==> src/rtl/goertzel_power_detect.sv <==
`default_nettype none
// ============================================================================
// Module   : goertzel_power_detect
// Brief    : Goertzel bin power |X|^2 pipeline with debounced tone detector.
// Revision : 1.0 - initial release
// ============================================================================
module goertzel_power_detect #(
   parameter int OW       = 20,
   parameter int PW       = 2*OW+1,
   parameter int HOLD_ON  = 3,
   parameter int HOLD_OFF = 3
) (
   input  logic            i_clk,
   input  logic            i_rst,
   input  logic [2*OW-1:0] s_axis_tdata,
   input  logic            s_axis_tvalid,
   output logic            s_axis_tready,
   output logic [PW-1:0]   m_axis_tdata,
   output logic            m_axis_tuser,
   output logic            m_axis_tvalid,
   input  logic            m_axis_tready,
   input  logic [PW-1:0]   i_threshold,
   output logic            o_detect
);

   localparam int c_HMAX = (HOLD_ON > HOLD_OFF) ? HOLD_ON : HOLD_OFF;
   localparam int c_CW   = $clog2(c_HMAX + 1);

   localparam logic [1:0] c_ST_IDLE = 2'd0;
   localparam logic [1:0] c_ST_ARM  = 2'd1;
   localparam logic [1:0] c_ST_ON   = 2'd2;
   localparam logic [1:0] c_ST_REL  = 2'd3;

   logic                   r_v1, r_v2, r_v3;
   logic signed [OW-1:0]   r_re, r_im;
   logic [2*OW-1:0]        r_sq_re, r_sq_im;
   logic [PW-1:0]          r_pwr;
   logic                   r_hit;
   logic signed [2*OW-1:0] w_sq_re, w_sq_im;
   logic [PW-1:0]          w_sum;
   logic                   w_hit, w_en, w_accept, w_eval;
   logic [1:0]             r_state, w_state_nxt;
   logic [c_CW-1:0]        r_cnt, w_cnt_nxt, w_cnt_inc;
   logic                   w_detect_nxt;

   // One enable for the whole pipe: everything stalls together on backpressure.
   assign w_en          = !r_v3 || m_axis_tready;
   assign w_accept      = s_axis_tvalid && w_en;
   assign w_eval        = w_en && r_v2;
   assign s_axis_tready = w_en;

   assign w_sq_re = r_re * r_re;
   assign w_sq_im = r_im * r_im;
   assign w_sum   = PW'(r_sq_re) + PW'(r_sq_im);
   assign w_hit   = (w_sum >= i_threshold);

   always_ff @(posedge i_clk) begin
      if (i_rst) begin
         r_v1    <= 1'b0;
         r_v2    <= 1'b0;
         r_v3    <= 1'b0;
         r_re    <= '0;
         r_im    <= '0;
         r_sq_re <= '0;
         r_sq_im <= '0;
         r_pwr   <= '0;
         r_hit   <= 1'b0;
      end else if (w_en) begin
         r_v1    <= w_accept;
         r_re    <= s_axis_tdata[2*OW-1:OW];
         r_im    <= s_axis_tdata[OW-1:0];
         r_v2    <= r_v1;
         r_sq_re <= $unsigned(w_sq_re);
         r_sq_im <= $unsigned(w_sq_im);
         r_v3    <= r_v2;
         r_pwr   <= w_sum;
         r_hit   <= w_hit;
      end
   end

   assign m_axis_tdata  = r_pwr;
   assign m_axis_tuser  = r_hit;
   assign m_axis_tvalid = r_v3;

   // Debounce FSM steps once per frame, as its sum lands in the output stage.
   always_ff @(posedge i_clk) begin
      if (i_rst) begin
         r_state  <= c_ST_IDLE;
         r_cnt    <= '0;
         o_detect <= 1'b0;
      end else if (w_eval) begin
         r_state  <= w_state_nxt;
         r_cnt    <= w_cnt_nxt;
         o_detect <= w_detect_nxt;
      end
   end

   assign w_cnt_inc = r_cnt + c_CW'(1);

   always_comb begin
      w_state_nxt = r_state;
      w_cnt_nxt   = r_cnt;
      case (r_state)
         c_ST_IDLE: begin
            if (w_hit) begin
               if (HOLD_ON == 1) begin
                  w_state_nxt = c_ST_ON;
                  w_cnt_nxt   = '0;
               end else begin
                  w_state_nxt = c_ST_ARM;
                  w_cnt_nxt   = c_CW'(1);
               end
            end
         end
         c_ST_ARM: begin
            if (!w_hit) begin
               w_state_nxt = c_ST_IDLE;
               w_cnt_nxt   = '0;
            end else if (w_cnt_inc == c_CW'(HOLD_ON)) begin
               w_state_nxt = c_ST_ON;
               w_cnt_nxt   = '0;
            end else begin
               w_cnt_nxt   = w_cnt_inc;
            end
         end
         c_ST_ON: begin
            if (!w_hit) begin
               if (HOLD_OFF == 1) begin
                  w_state_nxt = c_ST_IDLE;
                  w_cnt_nxt   = '0;
               end else begin
                  w_state_nxt = c_ST_REL;
                  w_cnt_nxt   = c_CW'(1);
               end
            end
         end
         default: begin
            if (w_hit) begin
               w_state_nxt = c_ST_ON;
               w_cnt_nxt   = '0;
            end else if (w_cnt_inc == c_CW'(HOLD_OFF)) begin
               w_state_nxt = c_ST_IDLE;
               w_cnt_nxt   = '0;
            end else begin
               w_cnt_nxt   = w_cnt_inc;
            end
         end
      endcase
   end

   always_comb begin
      w_detect_nxt = (w_state_nxt == c_ST_ON) || (w_state_nxt == c_ST_REL);
   end

endmodule
`default_nettype wire

==> config.mk <==
export PLATFORM = asap7
export DESIGN_NAME = goertzel_power_detect
export DESIGN_NICKNAME = d
export VERILOG_FILES = /design/src/rtl/goertzel_power_detect.sv
export SDC_FILE = /design/constraint.sdc
export NUM_CORES = 2
export LEC_CHECK = 0
export BUFFER_PORTS_ARGS = -buffer_cell BUFx3_ASAP7_75t_R
export CAP_MARGIN = 0
export CORE_ASPECT_RATIO = 2
export CORE_MARGIN = 1.5
export CORE_UTILIZATION = 40
export CORNER = TC
export CTS_BUF_LIST = BUFx4_ASAP7_75t_R BUFx8_ASAP7_75t_R
export CTS_CLUSTER_SIZE = 16
export DETAILED_ROUTE_END_ITERATION = 16
export HOLD_SLACK_MARGIN = 5.0
export SLEW_MARGIN = 10
export SYNTH_ARGS = -nofsm -noshare
export SYNTH_HDL_FRONTEND = slang
export SYNTH_SLANG_ARGS = --single-unit
==> constraint.sdc <==
# times in ps, capacitances in fF
create_clock -name i_clk -period 1080 [get_ports i_clk]
set_input_delay 216 -clock i_clk [delete_from_list [all_inputs] [get_ports i_clk]]
set_output_delay 216 -clock i_clk [all_outputs]
set_load 10 [all_outputs]
==> asap7_excerpts/config.mk <==
# Excerpt of asap7/config.mk
# A value set with ?= is a default, which the design's own settings replace.
export DONT_USE_CELLS          = *x1p*_ASAP7* *xp*_ASAP7*
export DONT_USE_CELLS          += SDF* ICG*
export PLACE_DENSITY ?= 0.60
export MIN_ROUTING_LAYER       ?= M2
export MIN_CLK_ROUTING_LAYER   ?= M4
export MAX_ROUTING_LAYER       ?= M7
==> asap7_excerpts/tech.lef <==
# Excerpt of asap7/lef/asap7_tech_1x_201209.lef
LAYER M2
  TYPE ROUTING ;
  DIRECTION HORIZONTAL ;
  WIDTH 0.018 ;
  PITCH 0.045 0.036 ;
END M2
LAYER M3
  TYPE ROUTING ;
  DIRECTION VERTICAL ;
  PITCH 0.036 ;
  WIDTH 0.018 ;
END M3
LAYER M4
  TYPE ROUTING ;
  DIRECTION HORIZONTAL ;
  PITCH 0.048 ;
  WIDTH 0.024 ;
END M4
LAYER M5
  TYPE ROUTING ;
  DIRECTION VERTICAL ;
  PITCH 0.048 ;
  WIDTH 0.024 ;
END M5
LAYER M6
  TYPE ROUTING ;
  DIRECTION HORIZONTAL ;
  PITCH 0.064 ;
  WIDTH 0.032 ;
END M6
LAYER M7
  TYPE ROUTING ;
  DIRECTION VERTICAL ;
  PITCH 0.064 ;
  WIDTH 0.032 ;
  TYPE ROUTING ;
  DIRECTION VERTICAL ;
END M7
# Excerpt of asap7/lef/asap7sc7p5t_28_R_1x_220121a.lef
SITE asap7sc7p5t
  CLASS CORE ;
  SIZE 0.054 BY 0.270 ;
END asap7sc7p5t
==> asap7_excerpts/setRC.tcl <==
# Excerpt of asap7/setRC.tcl
# kohm/um and fF/um, for estimates until the routed wires are extracted.
set_layer_rc -layer M2 -resistance 4.62311E-02 -capacitance 1.84542E-01
set_layer_rc -layer M3 -resistance 3.63251E-02 -capacitance 1.53955E-01
set_layer_rc -layer M4 -resistance 2.03083E-02 -capacitance 1.89434E-01
set_layer_rc -layer M5 -resistance 1.93005E-02 -capacitance 1.71593E-01
set_layer_rc -layer M6 -resistance 1.18619E-02 -capacitance 1.76146E-01
set_layer_rc -layer M7 -resistance 1.25311E-02 -capacitance 1.47030E-01
set_wire_rc -signal -resistance 3.23151E-02 -capacitance 1.73323E-01
set_wire_rc -clock -resistance 5.13971E-02 -capacitance 1.44549E-01
==> asap7_excerpts/cells.lib <==
/* Excerpt of the cell library that the flow read, with its values unchanged. It holds, for a
   selection of cell families, the type with the most total area after synthesis. Some cells of the
   worst setup path after synthesis are included. Some of that path's arcs have their delay table,
   in full. Where several tables fit an arc's edges, the slowest sets its delay; tables that set no
   delay on this path are left out. Further tables are examples, with their first few index points
   only. All files have the units and conditions of the first. Everything else is left out. */
/* asap7/lib/NLDM/asap7sc7p5t_INVBUF_RVT_TT_nldm_220122.lib.gz */
library (asap7sc7p5t_INVBUF_RVT_TT_nldm_211120) {
  delay_model : table_lookup;
  capacitive_load_unit (1,ff);
  leakage_power_unit : "1pW";
  time_unit : "1ps";
  voltage_unit : "1V";
  nom_temperature : 25;
  nom_voltage : 0.7;
  operating_conditions (PVT_0P7V_25C) {
    process : 1;
    temperature : 25;
    voltage : 0.7;
  }
  cell (INVx1_ASAP7_75t_R) {
    area : 0.04374;
    leakage_power () {
      value : 51.1588;
    }
    pin (Y) {
      direction : output;
      function : "!A";
    }
    pin (A) {
      direction : input;
      capacitance : 0.619928;
    }
  }
}
/* asap7/lib/NLDM/asap7sc7p5t_OA_RVT_TT_nldm_211120.lib.gz */
library (asap7sc7p5t_OA_RVT_TT_nldm_211120) {
  lu_table_template (delay_template_7x7_x1) {
    variable_1 : input_net_transition;
    variable_2 : total_output_net_capacitance;
  }
  cell (OA222x2_ASAP7_75t_R) {
    area : 0.17496;
    pin (Y) {
      direction : output;
      function : "(A1 * B1 * C1) + (A1 * B1 * C2) + (A1 * B2 * C1) + (A1 * B2 * C2) + (A2 * B1 * C1) + (A2 * B1 * C2) + (A2 * B2 * C1) + (A2 * B2 * C2)";
      timing () {
        related_pin : "C1";
        timing_sense : positive_unate;
        timing_type : combinational;
        when : "(A1 * A2 * !B1 * B2 * !C2)";
        cell_fall (delay_template_7x7_x1) {
          index_1 ("5, 10, 20, 40, 80, 160, 320");
          index_2 ("1.44, 2.88, 5.76, 11.52, 23.04, 46.08, 92.16");
          values ( \
            "31.565, 35.5003, 41.7975, 52.4435, 71.8551, 109.556, 184.537", \
            "33.0382, 36.9741, 43.2709, 53.9145, 73.3305, 111.033, 186.023", \
            "36.1426, 40.0739, 46.3673, 57.0131, 76.4329, 114.139, 189.133", \
            "42.9467, 46.8493, 53.1445, 63.7837, 83.2112, 120.941, 195.938", \
            "54.2434, 58.3379, 64.7687, 75.557, 95.0311, 132.717, 207.702", \
            "70.0598, 74.5098, 81.3469, 92.3659, 112.088, 149.982, 225.015", \
            "91.6097, 96.7035, 104.204, 115.803, 135.82, 173.669, 248.782" \
          );
        }
      }
    }
    pin (A1) {
      direction : input;
      capacitance : 0.589071;
    }
    pin (A2) {
      direction : input;
      capacitance : 0.54543;
    }
    pin (B1) {
      direction : input;
      capacitance : 0.544597;
    }
    pin (B2) {
      direction : input;
      capacitance : 0.498912;
    }
    pin (C1) {
      direction : input;
      capacitance : 0.548482;
    }
    pin (C2) {
      direction : input;
      capacitance : 0.515187;
    }
  }
}
/* asap7/lib/NLDM/asap7sc7p5t_SEQ_RVT_TT_nldm_220123.lib */
library (asap7sc7p5t_SEQ_RVT_TT_nldm_220123) {
  cell (DFFHQNx1_ASAP7_75t_R) {
    area : 0.2916;
    leakage_power () {
      value : 229.737;
    }
    pin (QN) {
      direction : output;
      function : "IQN";
    }
    pin (CLK) {
      direction : input;
      capacitance : 0.474736;
    }
    pin (D) {
      direction : input;
      capacitance : 0.558822;
    }
    ff (IQN,IQNN) {
      clocked_on : "CLK";
      next_state : "!D";
    }
  }
}
/* asap7/lib/NLDM/asap7sc7p5t_SIMPLE_RVT_TT_nldm_211120.lib.gz */
library (asap7sc7p5t_SIMPLE_RVT_TT_nldm_211120) {
  lu_table_template (delay_template_7x7_x1) {
    variable_1 : input_net_transition;
    variable_2 : total_output_net_capacitance;
  }
  power_lut_template (power_template_7x7_x1) {
    variable_1 : input_transition_time;
    variable_2 : total_output_net_capacitance;
  }
  cell (FAx1_ASAP7_75t_R) {
    area : 0.20412;
    leakage_power () {
      value : 212.189;
    }
    pin (CON) {
      direction : output;
      function : "(!A * !B) + (!A * !CI) + (!B * !CI)";
      internal_power () {
        related_pin : "CI";
        when : "(!A * B)";
        rise_power (power_template_7x7_x1) {
          index_1 ("5, 10");
          index_2 ("0.72, 1.44");
          values ( \
            "0.210659, 0.211477", \
            "0.209169, 0.209889" \
          );
        }
      }
    }
    pin (SN) {
      direction : output;
      function : "(A * B * !CI) + (A * !B * CI) + (!A * B * CI) + (!A * !B * !CI)";
    }
    pin (A) {
      direction : input;
      capacitance : 1.82696;
    }
    pin (B) {
      direction : input;
      capacitance : 1.99671;
    }
    pin (CI) {
      direction : input;
      capacitance : 1.49446;
    }
  }
  cell (MAJx2_ASAP7_75t_R) {
    area : 0.13122;
    pin (Y) {
      direction : output;
      function : "(A * B) + (A * C) + (B * C)";
      timing () {
        related_pin : "C";
        timing_sense : positive_unate;
        timing_type : combinational;
        when : "(!A * B)";
        cell_fall (delay_template_7x7_x1) {
          index_1 ("5, 10, 20, 40, 80, 160, 320");
          index_2 ("1.44, 2.88, 5.76, 11.52, 23.04, 46.08, 92.16");
          values ( \
            "27.1026, 30.654, 36.5086, 46.7065, 65.8418, 103.434, 178.365", \
            "28.7274, 32.2831, 38.1369, 48.3379, 67.4714, 105.066, 179.999", \
            "31.6061, 35.1627, 41.0159, 51.2183, 70.3566, 107.958, 182.889", \
            "36.8218, 40.3671, 46.2383, 56.4334, 75.5673, 113.171, 188.101", \
            "44.6411, 48.3506, 54.463, 64.8294, 84.0649, 121.66, 196.604", \
            "55.4399, 59.5234, 65.8787, 76.5576, 95.9765, 133.694, 208.677", \
            "70.453, 75.0153, 81.9651, 93.1067, 112.764, 150.518, 225.639" \
          );
        }
      }
    }
    pin (A) {
      direction : input;
      capacitance : 0.597618;
    }
    pin (B) {
      direction : input;
      capacitance : 1.12771;
    }
    pin (C) {
      direction : input;
      capacitance : 0.95901;
    }
  }
  cell (NOR2x1_ASAP7_75t_R) {
    area : 0.08748;
    pin (Y) {
      direction : output;
      function : "(!A * !B)";
      timing () {
        related_pin : "A";
        timing_sense : negative_unate;
        timing_type : combinational;
        cell_fall (delay_template_7x7_x1) {
          index_1 ("5, 10, 20, 40, 80, 160, 320");
          index_2 ("0.72, 1.44, 2.88, 5.76, 11.52, 23.04, 46.08");
          values ( \
            "8.83461, 11.2902, 16.0554, 25.5098, 44.2262, 81.657, 156.35", \
            "10.4794, 12.9493, 17.715, 27.2421, 45.9406, 83.2895, 157.99", \
            "13.661, 16.4268, 21.2972, 30.6636, 49.3392, 86.7716, 161.498", \
            "18.1092, 21.9899, 28.065, 37.7846, 56.781, 93.8669, 168.34", \
            "24.4864, 29.4085, 37.7984, 50.833, 71.2877, 108.57, 182.611", \
            "33.0952, 39.8485, 51.2644, 69.1063, 96.1583, 137.733, 211.773", \
            "45.3213, 54.3711, 69.6452, 93.8672, 130.264, 186.34, 269.013" \
          );
        }
      }
    }
    pin (A) {
      direction : input;
      capacitance : 1.00136;
    }
    pin (B) {
      direction : input;
      capacitance : 1.01718;
    }
  }
  cell (XNOR2x2_ASAP7_75t_R) {
    area : 0.16038;
    leakage_power () {
      value : 236.537;
    }
    pin (Y) {
      direction : output;
      function : "(A * B) + (!A * !B)";
      internal_power () {
        related_pin : "B";
        when : "!A";
        rise_power (power_template_7x7_x1) {
          index_1 ("5, 10, 20");
          index_2 ("1.44, 2.88");
          values ( \
            "0.489691, 0.497529", \
            "0.485732, 0.493245", \
            "0.479902, 0.487415" \
          );
        }
      }
    }
    pin (A) {
      direction : input;
      capacitance : 0.972655;
    }
    pin (B) {
      direction : input;
      capacitance : 0.940348;
    }
  }
}
# After elaboration in Yosys (flattened, before gate mapping)
# Cells that the tools add are included.
# totals
regBits	170
latch_bits	0
ram_bits	0
rom_bits	0
in_bits	85
output_inout_bits	45
n_memories	0
# op_classes
addsub	2
mul	2
n_div	0
n_lt_le_gt_ge	1
eq_ne	7
shift	0
n_mux	13
n_bitwise	0
reduce_logical	7
# ops
operator	count
multiplier 20 x 20 -> 40 bit	2
adder 40 x 40 -> 41 bit	1
>= comparator 41 bit	1
2-to-1 mux 2 bit	11
one-hot mux 2 bit (3 select lines)	2
equality test 2 bit (second input constant)	4
inequality test 2 bit (second input constant)	2
AND reduction 3 bit	1
adder 2 x 1 -> 2 bit (second input constant)	1
equality test 2 x 1 -> 1 bit (second input constant)	1
logical AND 1 bit	2
logical NOT 2 bit	1
logical OR 1 bit	2
logical NOT 1 bit	1

# Depth between registers and ports, before layout
# logic_depth
depth_word	7
mapped_depth	34
ltp_nobuf	32

# Worst setup path before layout
# Ideal clock, no wire load.
# synth_path
path_kind	register to register
startpoint	register r_im[2]
endpoint	register r_sq_im[38]
setup_time_ps	20.1
arrival_ps	1171.5
required_ps	1059.9
setup_slack_ps	-111.6
path_stages_with_launch	35
n_path_buf	4
period_less_slack_ps	1191.6
cell_sequence	DFFHQNx1 -> BUFx2 -> BUFx2 -> BUFx2 -> BUFx2 -> NOR2x1 -> FAx1 -> INVx1 -> FAx1 -> INVx1 -> FAx1 -> INVx1 -> FAx1 -> INVx1 -> FAx1 -> INVx1 -> FAx1 -> INVx1 -> FAx1 -> XNOR2x2 -> OA211x2 -> AND4x1 -> OAI21x1 -> AO21x1 -> AO21x1 -> OA211x2 -> OA222x2 -> OR4x1 -> AO22x2 -> MAJx2 -> MAJx2 -> MAJx2 -> MAJx2 -> XNOR2x1 -> OA211x2
# synth_via
elab_chain_cells	1
# synth_lines
item	line_no	source
start, declared	35	logic signed [OW-1:0] r_re, r_im;
start signal, assigned	71	r_im <= s_axis_tdata[OW-1:0];
multiplier 20 x 20 -> 40 bit	53	assign w_sq_im = r_im * r_im;
end signal, assigned	74	r_sq_im <= $unsigned(w_sq_im);
end, declared	36	logic [2*OW-1:0] r_sq_re, r_sq_im;
# No other way between the ends.
# A chain may end at the register's enable or synchronous reset.

# Worst setup path after layout
# layout_path
startpoint	register r_im[9]
endpoint	register r_sq_im[38]
# The elaborated chain is that of the path after synthesis.

# Cells and area after synthesis, for the excerpt's cell types
# synth_cell_usage
lib_cell	count	total_area_um2
FAx1	546	111.450
XNOR2x2	455	72.973
DFFHQNx1	167	48.697
INVx1	1071	46.846
NOR2x1	372	32.543
MAJx2	230	30.181
OA222x2	4	0.700
other types (43)	1799	190.444
all cells	4644	533.832

# Worst setup path after synthesis, arc by arc
# Ideal clock, no wire load.
# synth_path_start
path_kind	register to register
launch_clock_arrival_ps	0.0
# synth_arcs
lib_cell	pins	edge_in_out	in_slew_ps	output_load_fF	arc_delay_ps	t_out_ps
DFFHQNx1	CLK->QN	rise->rise	0.0	0.53	43.9	43.9
BUFx2	A->Y	rise->rise	16.1	4.48	27.6	71.5
BUFx2	A->Y	rise->rise	23.5	7.58	36.2	107.7
BUFx2	A->Y	rise->rise	36.9	8.46	41.7	149.4
BUFx2	A->Y	rise->rise	40.9	8.01	41.8	191.2
NOR2x1	A->Y	rise->fall	39.0	1.83	23.3	214.5
FAx1	A->CON	fall->rise	24.3	3.45	46.7	261.2
FAx1	CON->SN	rise->fall	78.8	2.11	35.2	296.4
INVx1	A->Y	fall->rise	50.7	1.49	23.0	319.4
FAx1	CI->SN	rise->fall	26.4	0.62	41.0	360.4
INVx1	A->Y	fall->rise	25.7	1.82	18.5	378.9
FAx1	A->SN	rise->fall	22.3	0.62	40.8	419.7
(+12 left out)	n/a	n/a	n/a	n/a	n/a	n/a
AO21x1	A1->Y	fall->fall	17.5	1.02	24.9	853.6
AO21x1	A1->Y	fall->fall	11.9	0.98	22.9	876.4
OA211x2	B->Y	fall->fall	11.6	2.09	39.2	915.6
OA222x2	C1->Y	fall->fall	17.8	1.14	34.6	950.2
OR4x1	B->Y	fall->fall	13.9	0.54	35.2	985.4
AO22x2	B1->Y	fall->fall	14.9	1.93	30.2	1015.7
MAJx2	C->Y	fall->fall	14.3	0.96	28.8	1044.5
MAJx2	C->Y	fall->fall	12.4	1.93	30.6	1075.1
MAJx2	C->Y	fall->fall	15.6	0.96	29.1	1104.2
MAJx2	C->Y	fall->fall	12.6	1.52	29.7	1133.9
XNOR2x1	B->Y	fall->rise	14.6	0.52	11.8	1145.7
OA211x2	A2->Y	rise->rise	14.5	0.56	25.8	1171.5
# synth_path_end
arrival_ps	1171.5
required_ps	1059.9
setup_slack_ps	-111.6

==> qor.json <==
{
  "cts_num_sinks": 167,
  "ys.flop_type": "DFFHQNx1_ASAP7_75t_R",
  "cts.path.max_buffers": 2,
  "synthDominantAreaCellType": "FAx1_ASAP7_75t_R",
  "report.final.hold_viol_count": 0,
  "start_kind": "register",
  "synthToLayoutAreaGrowth_pct": 11.7,
  "drt_drc_violations_left": 0,
  "hpwlAfterDp_um": 12400,
  "power.switching_fraction": 0.471,
  "num-fill-cells": 7117,
  "synth.area.top_cells": "FAx1_ASAP7_75t_R 21%, XNOR2x2_ASAP7_75t_R 14%, DFFHQNx1_ASAP7_75t_R 9.1%",
  "grt_pass1_wl_um": 21000,
  "timing.critical_path.to_type": "register",
  "placement.io_buffers": 129,
  "post_synth_instance_area_um2": 534,
  "number_of_global_route_vias_before_repair": 37700,
  "grt_start_max_net_pins": 104,
  "timing.clock.skew_ps": 6.88,
  "power.ir.vdd_worst_uv": 3330,
  "rsz0062_at_grt": "yes",
  "layout.cells.most_common_list": "1062 x INVx1_ASAP7_75t_R, 546 x FAx1_ASAP7_75t_R, 539 x BUFx3_ASAP7_75t_R, 455 x XNOR2x2_ASAP7_75t_R, 353 x NOR2x1_ASAP7_75t_R",
  "ys_ff_latch": 167,
  "async_reset_ff_frac": 0,
  "wire_length_on_m3_um": 8940,
  "final_layout_size_suffix_gt1_frac": 0.439,
  "antenna_cells": 0,
  "cp_common_cell": "FAx1_ASAP7_75t_R",
  "post-route-period-util": 1.03,
  "routabilityCongestion": 0.639,
  "nNetsFinal": 5682,
  "m4_length_um": 716,
  "postCtsHoldBufs": 0,
  "count_of_unique_library_cells_instantiated_by_yosys": 50,
  "grt_use_total": 0.109,
  "synth_top_cell_area_share": 0.209,
  "failed_checks": "setup timing",
  "critical_path_class": "register to register",
  "critPathMaxFanout": 10,
  "timing.max_cap.violations": 0,
  "tritoncts_clock_tree": "built",
  "detail_route.wirelength_um": 14100,
  "final_design_area_no_fill_um2": 597,
  "setup_viol": 2,
  "post-layout-total-power_mw": 3.62,
  "drt_first_pass_iters": 5,
  "post_synth_inst_count": 4644,
  "die-width_um": 28.8,
  "synth_fp_nets": 5275,
  "seqCellArea_um2": 48.7,
  "placement_rows": 190,
  "synthesis.yosys.warnings": 1,
  "ioPinCount": 130,
  "clk_latency_ps": 76,
  "cts_inserted_buffers": 17,
  "vias_per_cell": 6.82,
  "die_area_mm2": 0.00158,
  "detail-route-antenna-nets": 0,
  "fin_ws_ps": -35.7,
  "power.combinational.fraction": 0.854,
  "power.sequential.fraction": 0.101,
  "leakage_nw": 531,
  "timing.critical_path.slowest_cell_delay_ps": 81,
  "dr_total_vias": 37800,
  "yosysSeqAreaShare": 0.0912,
  "commonest_non_fill_non_tap_cell_in_the_layout": "INVx1_ASAP7_75t_R",
  "first_drt_iteration_drcs": 775,
  "core_ar_mm2": 0.00132,
  "clockRootBuffer": "BUFx8_ASAP7_75t_R",
  "grt_remaining_overflow": 0,
  "wl_cell_um": 2.55,
  "run_status": "finished, violations left",
  "period_minus_slack_ps": 1116,
  "reg2reg_slack_ps": -36,
  "max_slew.worst_pin.slew_ps": 264,
  "slew_viol_final": 0,
  "clock_power_share": 0.044,
  "wl_m2_um": 3700,
  "hold_path_class": "register to register",
  "floorplan.die.height_um": 54.7,
  "arrival_ps": 1182,
  "clock_pin_slew_worst_setup_and_hold_paths_ps": 22,
  "relSlewSlack": 0.174,
  "placed_cell_area_um2": 580,
  "htree_num_levels": 4,
  "fmax_mhz": 896,
  "power_per_cell_area_mw_per_mm2": 6070,
  "cell_internal_pwr_mw": 1.92,
  "critical_path_required_ps": 1147,
  "floorplan.initialDensity": 0.403,
  "switching_power_total_mw": 1.71,
  "post_synth.cell_area_avg_um2": 0.115,
  "cp_slowest_cell": "FAx1_ASAP7_75t_R",
  "multi_input_area_um2": 422
}
[registers in the layout, indices dropped and copies added (netlist names)]
register / count
m_axis_tdata: 41
o_detect: 1
r_state: 1
r_re: 20
r_sq_im: 39
r_v2: 1
r_sq_re: 39
r_cnt: 2
r_v1: 1
m_axis_tuser: 1
m_axis_tvalid: 1
r_im: 20
[power groups by stage]
stage / Combinational [mW] / Sequential, mW / Clock, mW
2_1_floorplan: 2.55 / 0.337 / 0
3_3_place_gp: 2.98 / 0.375 / 0
3_5_place_dp: 3.00 / 0.375 / 0
4_1_cts: 3.08 / 0.368 / 0.163
5_1_grt: 3.23 / 0.372 / 0.169
6_report: 3.10 / 0.367 / 0.161
[worst paths after layout]
path                                                     from                            end  depth (start not counted)
worst min-delay path            m_axis_tdata[25]$_SDFFE_PP0P_  m_axis_tdata[25]$_SDFFE_PP0P_                          2
worst max register to register           r_im[9]$_SDFFE_PP0P_       r_sq_im[38]$_SDFFE_PP0P_                         30
worst max-delay path                     r_im[9]$_SDFFE_PP0P_       r_sq_im[38]$_SDFFE_PP0P_                         30
worst min register to register  m_axis_tdata[25]$_SDFFE_PP0P_  m_axis_tdata[25]$_SDFFE_PP0P_                          2
[metal layers]
layer  part of all wire  global-route usage
M3                 0.63               0.288
M5                0.052              0.0392
M4                0.051              0.0136
M6             0.000071           0.0000786
M2                 0.26               0.172
M7               0.0014             0.00130
[layout make-up]
class	instances	share of cell area
multi-input combinational	3181	0.708
timing repair buffer	611	0.0970
sequential	167	0.0817
inverter	1072	0.0789
tap	476	0.0233
clock inverter	15	0.00587
clock buffer	17	0.00499
tie	1	0.0000733
[cell usage after synthesis, drive strengths merged (8+ instances only)]
master  number
OA21       101
AOI211      21
XOR2       178
BUF        223
AND4        18
OR4         30
OA211      172
NAND2      219
XNOR2      467
FA         546
AO32        14
OR2        174
DFFHQN     167
AND3        57
OR3         81
MAJ        230
OA31        10
AO211        9
OA22        15
OAI22       10
AND2       179
AO21       113
AOI21       38
AO221       25
INV       1072
OAI21       37
AOI22        8
NOR2       372
AO22         8
[repair_timing]
item,4_1_cts,5_1_grt
gates resized for setup,25,15
setup buffers,53,39
pin swaps,69,73
gates cloned,1,0
endpoints found under the setup margin,9,13
[worst max-delay path: cells and delay by family, from the launching register on]
kind / cells / cell delay, ps
adder cells (fa/ha/maj): 11 / 521
buffers and inverters: 8 / 202
AO/OA/AOI/OAI: 5 / 158
AND/OR/NAND/NOR: 4 / 102
flip-flops: 1 / 60
XOR/XNOR: 2 / 58
[logic make-up (layout without fill, tap and decap cells)]
kind of cell	Yosys count	after routing	synth area share
compound gates	604	604	0.136
xor+xnor	645	645	0.194
fa+ha+maj	776	776	0.265
buf+inv	1295	1715	0.120
flops	167	167	0.0912
other cells	1	1	0.0000819
simple gates	1156	1156	0.194
[metrics by stage]
stage | cells | util | setup TNS [ps] | hold WS, ps | setup slack (ps)
2_1_floorplan | 4644 | - | -31.9 | 65.1 | -31.9
3_3_place_gp | 5417 | 0.438 | -198 | 67.5 | -63.0
3_5_place_dp | 5417 | 0.438 | -192 | 67.7 | -60.9
4_1_cts | 5502 | 0.448 | -24.8 | 67.7 | -24.4
5_1_grt | 5540 | 0.450 | -215 | 69.3 | -70.1
6_report | 5540 | 0.450 | -38.3 | 67.7 | -35.7
(Power assumes the default switching activity.)
